### src/rtl/wombat_regbus_pkg.sv
`default_nettype none
// ============================================================================
//  Module   : wombat_regbus_pkg
//  Purpose  : Shared types and constants for the wombat register bus:
//             arbiter state encoding, default bus geometry and the command
//             bytes used by the UART command parser.
//  Revision : 1.0 - initial release
// ============================================================================
package wombat_regbus_pkg;

    // Default register bus geometry
    localparam int c_addr_width = 8;
    localparam int c_data_width = 32;
    localparam int c_reg_depth  = 16;

    // Command bytes shared with the UART command parser ('r' and 'w')
    localparam logic [7:0] READ_CMD  = 8'h72;
    localparam logic [7:0] WRITE_CMD = 8'h77;

    // Arbiter transaction sequencer states
    typedef enum logic [2:0] {
        ST_IDLE      = 3'd0,
        ST_WRITE     = 3'd1,
        ST_READ      = 3'd2,
        ST_READ_WAIT = 3'd3,
        ST_RESPOND   = 3'd4
    } arb_state_e;

endpackage : wombat_regbus_pkg
`default_nettype wire

### src/rtl/wombat_reg_arbiter_rr_arb2.sv
`default_nettype none
// ============================================================================
//  Module   : rr_arb2
//  Purpose  : Two-request round-robin picker. Produces a one-hot grant from
//             the request vector and the current pointer, plus the pointer
//             value to adopt if that grant is taken. The pointer register
//             lives in the instantiating module.
//  Revision : 1.0 - initial release
// ============================================================================
module rr_arb2 (
    input  logic [1:0] i_req,
    input  logic       i_ptr,
    output logic [1:0] o_grant,
    output logic       o_ptr_next
);

    // Pick the lone requester, or the favoured one when both ask
    always_comb begin
        o_grant    = 2'b00;
        o_ptr_next = i_ptr;
        case (i_req)
            2'b01:   o_grant = 2'b01;
            2'b10:   o_grant = 2'b10;
            2'b11:   o_grant = i_ptr ? 2'b10 : 2'b01;
            default: o_grant = 2'b00;
        endcase
        // After serving a requester, favour the other one next time
        if (o_grant[0]) begin
            o_ptr_next = 1'b1;
        end else if (o_grant[1]) begin
            o_ptr_next = 1'b0;
        end
    end

endmodule : rr_arb2
`default_nettype wire

### src/rtl/wombat_reg_arbiter.sv
`default_nettype none
// ============================================================================
//  Module   : wombat_reg_arbiter
//  Purpose  : Shares one register_block access port between two requesters
//             (0 = UART command parser, 1 = sequencer/host). Round-robin
//             arbitration, single write/read sequencing, address range check
//             and read-response timeout. All outputs except o_req_ready are
//             registered.
//  Revision : 1.0 - initial release
// ============================================================================
module wombat_reg_arbiter
    import wombat_regbus_pkg::*;
#(
    parameter int ADDR_WIDTH = c_addr_width,
    parameter int DATA_WIDTH = c_data_width,
    parameter int REG_DEPTH  = c_reg_depth,
    parameter int TIMEOUT    = 15
) (
    input  logic                    clk,
    input  logic                    i_reset,
    input  logic [1:0]              i_req_valid,
    input  logic [1:0]              i_req_write,
    input  logic [2*ADDR_WIDTH-1:0] i_req_addr,
    input  logic [2*DATA_WIDTH-1:0] i_req_wdata,
    output logic [1:0]              o_req_ready,
    output logic [1:0]              o_rsp_valid,
    output logic                    o_rsp_err,
    output logic [DATA_WIDTH-1:0]   o_rsp_data,
    output logic                    o_w_en,
    output logic [ADDR_WIDTH-1:0]   o_w_addr,
    output logic [DATA_WIDTH-1:0]   o_w_value,
    output logic                    o_r_en,
    output logic [ADDR_WIDTH-1:0]   o_r_addr,
    input  logic [DATA_WIDTH-1:0]   i_r_value,
    input  logic                    i_r_valid
);

    // Timeout counter runs 0..TIMEOUT-1 while waiting for read data
    localparam int                    c_cnt_w     = (TIMEOUT > 1) ? $clog2(TIMEOUT) : 1;
    localparam logic [c_cnt_w-1:0]    c_cnt_last  = c_cnt_w'(TIMEOUT - 1);
    localparam logic [ADDR_WIDTH:0]   c_reg_limit = (ADDR_WIDTH + 1)'(REG_DEPTH);

    arb_state_e              r_state_q,     w_state_d;
    logic                    r_ptr_q,       w_ptr_d;
    logic                    r_owner_q,     w_owner_d;
    logic [c_cnt_w-1:0]      r_cnt_q,       w_cnt_d;
    logic                    r_w_en_q,      w_w_en_d;
    logic [ADDR_WIDTH-1:0]   r_w_addr_q,    w_w_addr_d;
    logic [DATA_WIDTH-1:0]   r_w_value_q,   w_w_value_d;
    logic                    r_r_en_q,      w_r_en_d;
    logic [ADDR_WIDTH-1:0]   r_r_addr_q,    w_r_addr_d;
    logic [1:0]              r_rsp_valid_q, w_rsp_valid_d;
    logic                    r_rsp_err_q,   w_rsp_err_d;
    logic [DATA_WIDTH-1:0]   r_rsp_data_q,  w_rsp_data_d;

    logic [1:0]              w_grant;
    logic                    w_ptr_next;
    logic [1:0]              w_ready;
    logic                    w_accept;
    logic                    w_sel_write;
    logic [ADDR_WIDTH-1:0]   w_sel_addr;
    logic [DATA_WIDTH-1:0]   w_sel_wdata;
    logic                    w_sel_illegal;

    rr_arb2 u_rr_arb2 (
        .i_req      (i_req_valid),
        .i_ptr      (r_ptr_q),
        .o_grant    (w_grant),
        .o_ptr_next (w_ptr_next)
    );

    // Ready only while idle; the picker guarantees at most one bit is set
    assign w_ready  = (r_state_q == ST_IDLE) ? w_grant : 2'b00;
    assign w_accept = |w_ready;

    // Mux the request fields of whichever requester is being accepted
    assign w_sel_write   = w_ready[1] ? i_req_write[1] : i_req_write[0];
    assign w_sel_addr    = w_ready[1] ? i_req_addr[ADDR_WIDTH +: ADDR_WIDTH]
                                      : i_req_addr[0 +: ADDR_WIDTH];
    assign w_sel_wdata   = w_ready[1] ? i_req_wdata[DATA_WIDTH +: DATA_WIDTH]
                                      : i_req_wdata[0 +: DATA_WIDTH];
    assign w_sel_illegal = ({1'b0, w_sel_addr} >= c_reg_limit);

    // Next-state and registered-output computation for the sequencer
    always_comb begin
        w_state_d     = r_state_q;
        w_ptr_d       = r_ptr_q;
        w_owner_d     = r_owner_q;
        w_cnt_d       = '0;
        w_w_en_d      = 1'b0;
        w_w_addr_d    = r_w_addr_q;
        w_w_value_d   = r_w_value_q;
        w_r_en_d      = 1'b0;
        w_r_addr_d    = r_r_addr_q;
        w_rsp_valid_d = 2'b00;
        w_rsp_err_d   = r_rsp_err_q;
        w_rsp_data_d  = r_rsp_data_q;

        case (r_state_q)
            ST_IDLE: begin
                if (w_accept) begin
                    w_ptr_d   = w_ptr_next;
                    w_owner_d = w_ready[1];
                    if (w_sel_illegal) begin
                        // Out-of-range: answer immediately, touch nothing downstream
                        w_state_d    = ST_RESPOND;
                        w_rsp_err_d  = 1'b1;
                        w_rsp_data_d = '0;
                    end else if (w_sel_write) begin
                        w_state_d   = ST_WRITE;
                        w_w_en_d    = 1'b1;
                        w_w_addr_d  = w_sel_addr;
                        w_w_value_d = w_sel_wdata;
                    end else begin
                        w_state_d  = ST_READ;
                        w_r_en_d   = 1'b1;
                        w_r_addr_d = w_sel_addr;
                    end
                end
            end
            ST_WRITE: begin
                w_state_d    = ST_RESPOND;
                w_rsp_err_d  = 1'b0;
                w_rsp_data_d = '0;
            end
            ST_READ: begin
                w_state_d = ST_READ_WAIT;
            end
            ST_READ_WAIT: begin
                if (i_r_valid) begin
                    w_state_d    = ST_RESPOND;
                    w_rsp_err_d  = 1'b0;
                    w_rsp_data_d = i_r_value;
                end else if (r_cnt_q == c_cnt_last) begin
                    w_state_d    = ST_RESPOND;
                    w_rsp_err_d  = 1'b1;
                    w_rsp_data_d = '0;
                end else begin
                    w_cnt_d = r_cnt_q + c_cnt_w'(1);
                end
            end
            ST_RESPOND: begin
                w_state_d = ST_IDLE;
            end
            default: begin
                w_state_d = ST_IDLE;
            end
        endcase

        // RESPOND always exits after one cycle, so entering it means one pulse
        if (w_state_d == ST_RESPOND) begin
            w_rsp_valid_d = w_owner_d ? 2'b10 : 2'b01;
        end
    end

    // State and output registers with synchronous reset
    always_ff @(posedge clk) begin
        if (i_reset) begin
            r_state_q     <= ST_IDLE;
            r_ptr_q       <= 1'b0;
            r_owner_q     <= 1'b0;
            r_cnt_q       <= '0;
            r_w_en_q      <= 1'b0;
            r_w_addr_q    <= '0;
            r_w_value_q   <= '0;
            r_r_en_q      <= 1'b0;
            r_r_addr_q    <= '0;
            r_rsp_valid_q <= 2'b00;
            r_rsp_err_q   <= 1'b0;
            r_rsp_data_q  <= '0;
        end else begin
            r_state_q     <= w_state_d;
            r_ptr_q       <= w_ptr_d;
            r_owner_q     <= w_owner_d;
            r_cnt_q       <= w_cnt_d;
            r_w_en_q      <= w_w_en_d;
            r_w_addr_q    <= w_w_addr_d;
            r_w_value_q   <= w_w_value_d;
            r_r_en_q      <= w_r_en_d;
            r_r_addr_q    <= w_r_addr_d;
            r_rsp_valid_q <= w_rsp_valid_d;
            r_rsp_err_q   <= w_rsp_err_d;
            r_rsp_data_q  <= w_rsp_data_d;
        end
    end

    assign o_req_ready = w_ready;
    assign o_rsp_valid = r_rsp_valid_q;
    assign o_rsp_err   = r_rsp_err_q;
    assign o_rsp_data  = r_rsp_data_q;
    assign o_w_en      = r_w_en_q;
    assign o_w_addr    = r_w_addr_q;
    assign o_w_value   = r_w_value_q;
    assign o_r_en      = r_r_en_q;
    assign o_r_addr    = r_r_addr_q;

endmodule : wombat_reg_arbiter
`default_nettype wire
### config.mk
export PLATFORM = asap7
export DESIGN_NAME = wombat_reg_arbiter
export DESIGN_NICKNAME = d
export VERILOG_FILES = /design/src/rtl/wombat_regbus_pkg.sv /design/src/rtl/wombat_reg_arbiter_rr_arb2.sv /design/src/rtl/wombat_reg_arbiter.sv
export SDC_FILE = /design/constraint.sdc
export NUM_CORES = 1
export LEC_CHECK = 0
export BUFFER_PORTS_ARGS = -buffer_cell BUFx4_ASAP7_75t_R
export CAP_MARGIN = 30
export CORE_ASPECT_RATIO = 0.8
export CORE_UTILIZATION = 45
export CORNER = TC
export CTS_BUF_LIST = BUFx8_ASAP7_75t_R
export DETAILED_ROUTE_END_ITERATION = 12
export HOLD_SLACK_MARGIN = 3.0
export PLACE_DENSITY = 0.76
export SLEW_MARGIN = 15
export SYNTH_ARGS = -nofsm -noshare
export SYNTH_HDL_FRONTEND = slang
export SYNTH_SLANG_ARGS = --single-unit
### constraint.sdc
# times in ps, capacitances in fF
create_clock -name clk -period 810 [get_ports clk]
set_input_delay 162 -clock clk [delete_from_list [all_inputs] [get_ports clk]]
set_output_delay 162 -clock clk [all_outputs]
set_load 2 [all_outputs]
-- Word level (Yosys, flattened, before mapping)
Index checks and enable logic that the tools add are counted.
- register bits after elaboration: 94
- input bits: 119
- word-level logic and storage cells: 71
- $add $sub $neg: 1
- order comparisons: 1
- eq/ne operators: 11
- mux-type cells: 29
- bitwise gates (word level): 6
- reduce and logical (&&, ||, !) cells: 11
- operator list (operator ; count):
    2-to-1 mux 32 bit ; 5
    one-hot mux 32 bit (3 select lines) ; 1
    2-to-1 mux 3 bit ; 4
    one-hot mux 3 bit (4 select lines) ; 1
    AND reduction 4 bit ; 3
    2-to-1 mux 1 bit ; 11
    >= comparator 8 x 5 -> 1 bit, second input constant ; 1
    2-to-1 mux 2 bit ; 4
    2-to-1 mux 8 bit ; 1
    OR reduction 4 bit ; 2
    == test 3 x 2 -> 1 bit, second input constant ; 2
    inverter 1 bit ; 6
    one-hot mux 2 bit (3 select lines) ; 1
    adder 4 x 1 -> 4 bit, second input constant ; 1
    == test 2 bit, second input constant ; 2
    == test 4 bit, second input constant ; 1
    inequality test 2 bit, second input constant ; 2
    OR reduction 2 bit ; 2
    == test 3 x 1 -> 1 bit, second input constant ; 1
    == test 3 bit, second input constant ; 1
    logical NOT 3 bit ; 1
    inequality test 3 bit, second input constant ; 1
    one-hot mux 1 bit (3 select lines) ; 1
    AND reduction 3 bit ; 1
    other kinds (3) ; 3

-- Longest topological paths before layout
Gate-level depths: netlist of run 1.
- word-level depth: 11
- mapped depth: 7
- mapped depth without buffers: 6

-- By module
From an unflattened synthesis of run 1, not the netlist that was laid out.
- cells, all modules: 473
- area total of the unflattened synthesis: 59.239 um^2
- modules (own cells, without submodules) (module ; instances ; cells an instance ; area each (um^2) ; seq. area each (um^2)):
    wombat_reg_arbiter ; 1 ; 467 ; 58.612 ; 27.410
    rr_arb2 ; 1 ; 6 ; 0.627 ; 0.000

-- Worst setup path after synthesis of run 1
Ideal clock, no wire load.
- path kind: input to output
- start point: in i_req_valid[0]
- end point: out o_req_ready[1]
- arrival time: 272.3 ps
- data required time: 648.0 ps
- setup slack: 375.7 ps
- stages: 4
- buffers on the path: 1
- path through: AND2x2 OR3x1 INVx2 BUFx3
- word-level cells in the longest chain between the ends: 3
- RTL lines (element ; RTL line ; RTL):
    start: declaration ; wombat_reg_arbiter.sv:21 ; input logic [1:0] i_req_valid,
    == test 2 bit / == test 2 x 1 -> 1 bit (equally long branches) ; wombat_reg_arbiter_rr_arb2.sv:21 ; case (i_req)
    one-hot mux 2 bit (3 select lines) * ; wombat_reg_arbiter_rr_arb2.sv:21 ;
    2-to-1 mux 2 bit * ; wombat_reg_arbiter.sv:73 ; assign w_ready = (r_state_q == ST_IDLE) ? w_grant : 2'b00;
    end: declaration ; wombat_reg_arbiter.sv:25 ; output logic [1:0] o_req_ready,
Every way passes the cells marked *; elsewhere a longest branch is shown, timed or not.

-- Worst setup path in the final report of run 1
Ends and elaborated chain as after synthesis.

==> impl_metrics.json, run 1 <==
{
  "critPathKind": "in2out",
  "dieArea_um2": 181,
  "layout_setup_ws_ps": 284,
  "hp-class": "reg2reg",
  "stdcell_count": 729,
  "status": "complete, no violations",
  "path_delay_family": "buffers and inverters",
  "p_int_mw": 0.217,
  "postCtsSetupBuffers": 0,
  "cp_cell_sequence": "BUFx4, AND2x2, OR3x1, INVx2, BUFx4",
  "fillers": 645,
  "fin_worst_skew_ps": 3.57,
  "combPwrFrac_pct": 15.7,
  "yosys_warnings": 1,
  "start_util_pct": 46.2,
  "min_period_ps": 526,
  "syn_area_per_cell_um2": 0.127,
  "rsz0062_at_grt": "no",
  "vias": 4678,
  "viasPerCell": 6.42,
  "dpl.hpwl_um": 1060,
  "insertion_delay_ps": 55,
  "setup_viol": 0,
  "placed_cells": 713,
  "synth_cell_type_count": 33,
  "cts_hold_buf": 0,
  "seq_area_um2": 27.4,
  "path_buf_inv": 3,
  "firstDrtPassIters": 3,
  "grt_pass1_wl_um": 2160,
  "clockBufferDepth": 2,
  "synthArstFlopShare_pct": 0,
  "peakVddDrop_v": 0.00171,
  "die_h_um": 12.2,
  "clockPowerShare_pct": 34.8,
  "path_common_cell": "BUFx4",
  "ctsResizeCount": 0,
  "worst_pin_slew_ps": 233,
  "synth-seq-cells": 94,
  "h-tree-depth": 3,
  "die_w_um": 14.8,
  "nets": 769,
  "rows": 37,
  "n_antenna_cell": 0,
  "post-place-ws_ps": 245,
  "cp_slowest_cell": "BUFx4",
  "relSlewSlack_pct": 27.1,
  "drt_iter0_markers": 163,
  "finalMaxSlewViolations": 0,
  "cts_buffers": 9,
  "power.switching_fraction_pct": 24.1,
  "grt_pass1_vias": 4655,
  "multiInputGateArea_um2": 24.0,
  "netlist_instances": 464,
  "required_ps": 648,
  "p_per_area_mw_per_mm2": 3510,
  "netlist_area_um2": 58.8,
  "cpPeakStageDelay_ps": 53,
  "antenna_left": 0,
  "use_m3_pct": 16.9,
  "yosysSeqAreaShare_pct": 46.6,
  "wl_per_cell_um": 1.88,
  "numPortBuffers": 205,
  "cp.arrival_ps": 364,
  "holdWs_ps": 60.0,
  "min_period_over_period_pct": 64.9,
  "start_kind": "input pin",
  "cts_root_buf": "BUFx8",
  "p_leak_nw": 87.4,
  "syn_nets": 583,
  "syn2layout_area_growth_pct": 38.9,
  "sequentialPowerShare_pct": 49.5,
  "cap_viol_max_count": 0,
  "grt_max_degree": 84,
  "grt_util_all_layers_pct": 9.20,
  "drc": 0,
  "tritoncts": "done",
  "fmax_ghz": 1.90,
  "fin_setup_tns_ps": 0,
  "pin_count": 206,
  "clk_pin_slew_ps": 19,
  "final-hold-violation-count": 0,
  "grt-ovfl-total": 0,
  "final_util_pct": 64.1,
  "cts.sinks": 94,
  "ys.flop_type": "DFFHQNx1",
  "power.switching_mw": 0.0690,
  "end_kind": "primary output",
  "grtUsagem2_pct": 19.4,
  "crit_fanout": 37,
  "coreArea_um2": 127,
  "gp_congestion": 0.547,
  "routed_wirelength_um": 1370,
  "layout-drive-gt1-share_pct": 48.7,
  "grt_use_m4_pct": 4.58,
  "grt-busiest-layer": "M2"
}
-- flip-flops by register name, summed over array words and instances (netlist names), 2 cells and up --
name and flops:
o_rsp_data 32, r_cnt_q 4, o_r_addr 8, r_state_q 3
o_w_value 32, o_w_addr 8, o_rsp_valid 2
-- logic make-up (layout without fill, tap and decap cells) --
logic type | Yosys count | after routing | share of synthesized area, %
flip-flops | 94 | 94 | 46.6
AO/OA/AOI/OAI | 122 | 122 | 23.2
AND/OR/NAND/NOR | 112 | 112 | 17.0
XOR/XNOR | 2 | 2 | 0.546
buffers and inverters | 134 | 325 | 12.6
-- final cells by class --
class                   instances  share of cell area (%)
inverters                     101                    5.48
multi-input cells             236                    29.4
clock buffers                  11                    2.36
flip-flops and latches         94                    33.6
well taps                      74                    2.64
repair buffers                208                    26.0
clock inverters                 5                   0.625
-- cells in the final DEF, fill, tap and decap left out, drive strengths merged --
cell type,n
AO221,1
BUF,219
XNOR2,1
OR5,1
AO31,1
AOI21,3
OA211,41
AO211,1
OR2,1
OA21,1
OR3,4
NOR2,6
AO32,32
XOR2,1
OA33,2
AND4,2
NAND3,1
AND2,42
NAND2,41
AND3,10
OAI21,1
INV,106
OA31,1
DFFHQN,94
AO21,37
AOI221,1
OR4,3
AND5,1
-- synth_stat cells, types with 2 or more instances --
cell type	instances	area [um2]
NAND2x1	41	3.59
DFFHQNx1	94	27.4
BUFx6f	4	0.583
AOI21x1	3	0.350
AO32x1	32	3.73
OR3x1	4	0.350
NOR2x1	6	0.525
AND4x1	2	0.204
BUFx3	4	0.350
OR4x1	3	0.306
AND3x1	10	0.875
OA211x2	41	4.78
AND2x2	42	3.67
OA33x2	2	0.292
INVx1	99	4.33
AO21x1	37	3.24
BUFx2	24	1.75
-- path summary, 6_finish.rpt --
path	from	slack (ps)	end	cells after the start
hold reg to reg	o_w_addr[7]	60	o_w_addr[7]	2
setup / recovery	i_req_valid[0]	284	o_req_ready[1]	5
setup reg to reg	r_state_q[0]	355	o_w_addr[1]	7
hold / removal	o_w_addr[7]	60	o_w_addr[7]	2
-- metrics by stage --
| stage | power [mW] | cell area [um2] |
|---|---|---|
| after floorplan | 0.172 | 58.8 |
| after global placement | 0.192 | 79.2 |
| after detailed placement | 0.192 | 79.2 |
| after CTS | 0.288 | 81.6 |
| after global routing | 0.294 | 81.6 |
| final | 0.286 | 81.6 |
-- layer usage --
metal / up-vias / routed length, um
M7: - / 0
M1: 1904 / -
M6: 0 / 0
M2: 2314 / 495
M3: 321 / 585
M5: 2 / 128
M4: 137 / 157
-- power by group through the flow --
stage / Combinational (mW) / Sequential (mW) / Clock (mW)
after global routing: 0.0471 / 0.142 / 0.105
after CTS: 0.0451 / 0.142 / 0.101
after global placement: 0.0445 / 0.147 / 0
final: 0.0449 / 0.142 / 0.0997
after detailed placement: 0.0449 / 0.147 / 0
after floorplan: 0.0255 / 0.147 / 0
-- worst reg2reg max path: cells and delay by family, from the launching register on --
family,cells,stage delay (ps)
buf+inv,2,155
compound gates,2,139
simple gates,3,85
flops,1,69
Note: power is estimated with default switching activity, not from simulation.
==> run 2, diff against run 1 <==
--- a/config.mk
+++ b/config.mk
@@ -13,7 +13,7 @@
 export CTS_BUF_LIST = BUFx8_ASAP7_75t_R
 export DETAILED_ROUTE_END_ITERATION = 12
 export HOLD_SLACK_MARGIN = 3.0
-export PLACE_DENSITY = 0.76
+export PLACE_DENSITY = 0.79
 export SLEW_MARGIN = 15
 export SYNTH_ARGS = -nofsm -noshare
 export SYNTH_HDL_FRONTEND = slang
==> constraint.sdc (replaced) <==
# times in ps, capacitances in fF
create_clock -name clk -period 450 [get_ports clk]
set_input_delay 90 -clock clk [delete_from_list [all_inputs] [get_ports clk]]
set_output_delay 90 -clock clk [all_outputs]
set_load 2 [all_outputs]
==> run 2 against run 1 <==
Compared with the run above:
- combinational power rose by 83%
- die area did not move
- via count rose by 1.1%
- setup slack got worse by 210 ps
- worst hold slack got worse by 0.21 ps
==> impl_metrics.json, run 2 (same netlist as run 1, synthesis figures left out) <==
{
  "end_kind": "primary output",
  "layout-drive-gt1-share_pct": 48.9,
  "pin_count": 206,
  "start_util_pct": 46.2,
  "postCtsSetupBuffers": 0,
  "cts_hold_buf": 0,
  "grt-ovfl-total": 0,
  "cap_viol_max_count": 0,
  "multiInputGateArea_um2": 24.0,
  "insertion_delay_ps": 54,
  "drt_iter0_markers": 100,
  "grt_pass1_vias": 4795,
  "ctsResizeCount": 0,
  "viasPerCell": 6.44,
  "startpoint": "r_state_q[0]",
  "die_h_um": 12.2,
  "min_period_over_period_pct": 83.6,
  "n_antenna_cell": 0,
  "start_kind": "register",
  "p_per_area_mw_per_mm2": 6160,
  "clk_pin_slew_ps": 18,
  "final-hold-violation-count": 0,
  "rows": 37,
  "dieArea_um2": 181,
  "cts_root_buf": "BUFx8",
  "crit_fanout": 24,
  "die_w_um": 14.8,
  "cp.arrival_ps": 286,
  "grt_pass1_wl_um": 2240,
  "cts.sinks": 94,
  "h-tree-depth": 3,
  "dpl.hpwl_um": 1100,
  "routed_wirelength_um": 1420,
  "min_period_ps": 376,
  "rsz0062_at_grt": "no",
  "clockBufferDepth": 2,
  "gp_congestion": 0.535,
  "final_common_cell": "BUFx4",
  "wl_per_cell_um": 1.93,
  "worst_pin_slew_ps": 172,
  "reg2reg_from": "r_state_q[0]",
  "syn2layout_area_growth_pct": 39.4,
  "fmax_ghz": 2.66,
  "numPortBuffers": 205,
  "critPathKind": "reg2out",
  "status": "complete, no violations",
  "antenna_left": 0,
  "required_ps": 360,
  "hp-class": "reg2reg",
  "finalMaxSlewViolations": 0,
  "fin_setup_tns_ps": 0,
  "min_from": "o_w_addr[6]",
  "p_leak_nw": 88.2,
  "peakVddDrop_v": 0.00232,
  "drc": 0,
  "setup_viol": 0,
  "tritoncts": "done",
  "fillers": 702,
  "fin_worst_skew_ps": 3.27,
  "cts_buffers": 9,
  "grt_util_all_layers_pct": 9.60,
  "vias": 4728,
  "firstDrtPassIters": 3,
  "grt_max_degree": 82,
  "seq_area_um2": 27.4,
  "coreArea_um2": 127,
  "power.total_mw": 0.505,
  "final_cell_mix": "BUFx4 (205), INVx1 (99), DFFHQNx1 (94), AND2x2 (42)",
  "nets": 774,
  "relSlewSlack_pct": 46.2
}
-- run 2: cell count changes in the layout (fill, tap and decap cells not counted) --
cell | previous run | this run
BUFx10 | 0 | 1
BUFx3 | 3 | 7
BUFx8 | 11 | 10
INVx1 | 98 | 99
INVx2 | 2 | 3
INVx3 | 2 | 3
INVx6 | 3 | 1
-- run 2: worst paths after layout --
path,slack [ps],end,cells past startpoint
worst max register to register,123,o_w_value[17],7
worst min-delay path,60,o_w_addr[6],2
worst min register to register,60,o_w_addr[6],2
worst max-delay path,74,o_req_ready[1],4
-- run 2: layer usage --
layer	GRT usage (%)	up-vias	routed length, um
M7	0	-	0
M2	18.6	2349	462
M6	0	0	0
M3	19.5	324	671
M5	5.13	0	131
M1	-	1914	-
M4	3.91	141	150
-- run 2: critical path: stages (launching register included) --
cell and delay, ps:
DFFHQNx1 71, NAND3x1 24, OR3x1 43, INVx2 41, BUFx4 45
-- run 2: layout make-up --
class	instances	area share (%)
clock buffers	10	2.13
inverters	101	5.46
multi-input cells	236	29.2
repair buffers	213	26.5
clock inverters	6	0.552
well taps	74	2.63
flip-flops and latches	94	33.4
-- run 2: power by group --
group | leakage [nW] | switching (mW) | internal, mW
clock network | 2.87 | 0.0861 | 0.0810
logic | 64.7 | 0.0327 | 0.0492
registers | 20.6 | 0.00262 | 0.253
total | 88.2 | 0.121 | 0.383
-- run 2: per-stage QoR --
step	worst slack (ps)	hold WS, ps	instances	cell area [um2]	utilization [%]
2_1_floorplan	152	66.2	464	58.8	-
3_3_place_gp	94.5	59.3	718	79.8	62.6
3_5_place_dp	86.1	59.2	718	79.8	62.6
4_1_cts	72.5	59.7	734	82.0	64.4
5_1_grt	61.1	59.0	734	82.0	64.4
6_report	73.9	59.8	734	82.0	64.4
==> run 3, diff against run 2 <==
--- a/config.mk
+++ b/config.mk
@@ -13,7 +13,7 @@
 export CTS_BUF_LIST = BUFx8_ASAP7_75t_R
 export DETAILED_ROUTE_END_ITERATION = 12
 export HOLD_SLACK_MARGIN = 3.0
-export PLACE_DENSITY = 0.79
+export PLACE_DENSITY = 0.76
 export SLEW_MARGIN = 15
 export SYNTH_ARGS = -nofsm -noshare
 export SYNTH_HDL_FRONTEND = slang
==> constraint.sdc (replaced) <==
# times in ps, capacitances in fF
create_clock -name clk -period 379 [get_ports clk]
set_input_delay 75.8 -clock clk [delete_from_list [all_inputs] [get_ports clk]]
set_output_delay 75.8 -clock clk [all_outputs]
set_load 2 [all_outputs]
==> run 3 against run 2 <==
Compared with the run above:
- critical path depth is the same
- non-clock buffer count is the same
- sequential power grew 19%
- critical path type unchanged
- final cell count is the same
- largest power group unchanged
==> impl_metrics.json, run 3 (same netlist as run 1, synthesis figures left out) <==
{
  "cap_viol_max_count": 0,
  "min_period_over_period_pct": 94.2,
  "routed_wirelength_um": 1400,
  "rows": 37,
  "dieArea_um2": 181,
  "start_kind": "register",
  "relSlewSlack_pct": 67.9,
  "viasPerCell": 6.49,
  "cts_root_buf": "BUFx8",
  "cp_cell_sequence": "NAND3x1, OR3x1, INVx3, BUFx4",
  "required_ps": 303,
  "holdWs_ps": 46.1,
  "antenna_left": 0,
  "start_util_pct": 46.2,
  "cts_hold_buf": 0,
  "postCtsSetupBuffers": 0,
  "wl_per_cell_um": 1.91,
  "min_period_ps": 357,
  "grt_max_degree": 83,
  "final_util_pct": 64.6,
  "cts_buffers": 9,
  "fmax_ghz": 2.80,
  "final_cell_mix": "BUFx4 (205), INVx1 (98), DFFHQNx1 (94), AND2x2 (42)",
  "cts.sinks": 94,
  "grt_pass1_wl_um": 2240,
  "stdcell_area_um2": 82.2,
  "power.total_mw": 0.595,
  "p_per_area_mw_per_mm2": 7240,
  "fin_setup_tns_ps": 0,
  "n_antenna_cell": 0,
  "insertion_delay_ps": 54,
  "coreArea_um2": 127,
  "r2r_slack_ps": 66,
  "numPortBuffers": 205,
  "setup_viol": 0,
  "firstDrtPassIters": 4,
  "worst_pin_slew_ps": 103,
  "pin_count": 206,
  "syn2layout_area_growth_pct": 39.8,
  "clockBufferDepth": 2,
  "fillers": 676,
  "critPathKind": "reg2out",
  "vias": 4765,
  "rsz0062_at_grt": "no",
  "cp_slowest_cell": "DFFHQNx1",
  "hp-class": "in2reg",
  "path_buf_inv": 2,
  "die_w_um": 14.8,
  "dpl.hpwl_um": 1090,
  "status": "complete, no violations",
  "clk_pin_slew_ps": 18,
  "grt-ovfl-total": 0,
  "fin_worst_skew_ps": 3.10,
  "end_kind": "primary output",
  "drc": 0,
  "gp_congestion": 0.546,
  "final-hold-violation-count": 0,
  "post_dp_cell_area_um2": 79.8,
  "finalMaxSlewViolations": 0,
  "tritoncts": "done",
  "peakVddDrop_v": 0.00260,
  "cp.arrival_ps": 281,
  "crit_fanout": 33,
  "cpPeakStageDelay_ps": 70,
  "path_delay_family": "buffers and inverters",
  "layout-drive-gt1-share_pct": 49.1,
  "grt_pass1_vias": 4802,
  "grt_util_all_layers_pct": 9.61,
  "h-tree-depth": 3,
  "nets": 774,
  "final_common_cell": "BUFx4",
  "die_h_um": 12.2,
  "drt_iter0_markers": 144,
  "ctsResizeCount": 0,
  "p_leak_nw": 88.4
}
==> run 3: cell count changes in the layout (fill, tap and decap cells not counted), sizes merged <==
cell and delta:
BUF -1, CKINVDC +1
==> run 3: power breakdown <==
part | internal (mW) | total [mW] | switching, mW
clock | 0.0895 | 0.195 | 0.105
combinational | 0.0583 | 0.0971 | 0.0387
sequential | 0.300 | 0.303 | 0.00301
==> run 3: final cells by class <==
cell class / instances / area [um2] / area share [%]
clock buffer: 9 / 1.57 / 1.92
clock inverter: 7 / 0.787 / 0.958
inverter: 101 / 4.49 / 5.46
multi-input combinational: 236 / 24.0 / 29.2
sequential: 94 / 27.4 / 33.4
tap: 74 / 2.16 / 2.63
timing repair buffer: 213 / 21.8 / 26.5
==> run 3: worst paths after layout <==
check / to / from / depth (start not counted)
setup reg to reg: o_w_value[23] / r_state_q[0] / 6
setup / recovery: o_req_ready[1] / r_state_q[0] / 4
hold reg to reg: o_w_addr[7] / o_w_addr[7] / 2
hold / removal: r_state_q[0] / i_reset / 2
==> run 3: layer usage <==
layer | vias up | track usage (%) | wire, um
M7 | - | 0 | 0
M2 | 2355 | 20.0 | 478
M3 | 355 | 18.1 | 617
M6 | 0 | 0 | 0
M4 | 141 | 4.40 | 179
M5 | 0 | 5.06 | 128
M1 | 1914 | - | -
==> run 3: metrics by stage <==
| stage | std cells | setup slack, ps |
|---|---|---|
| 2_1_floorplan | 464 | 94.8 |
| 3_3_place_gp | 718 | 37.2 |
| 3_5_place_dp | 718 | 35.3 |
| 4_1_cts | 734 | 1.59 |
| 5_1_grt | 734 | 8.55 |
| 6_report | 734 | 22.1 |
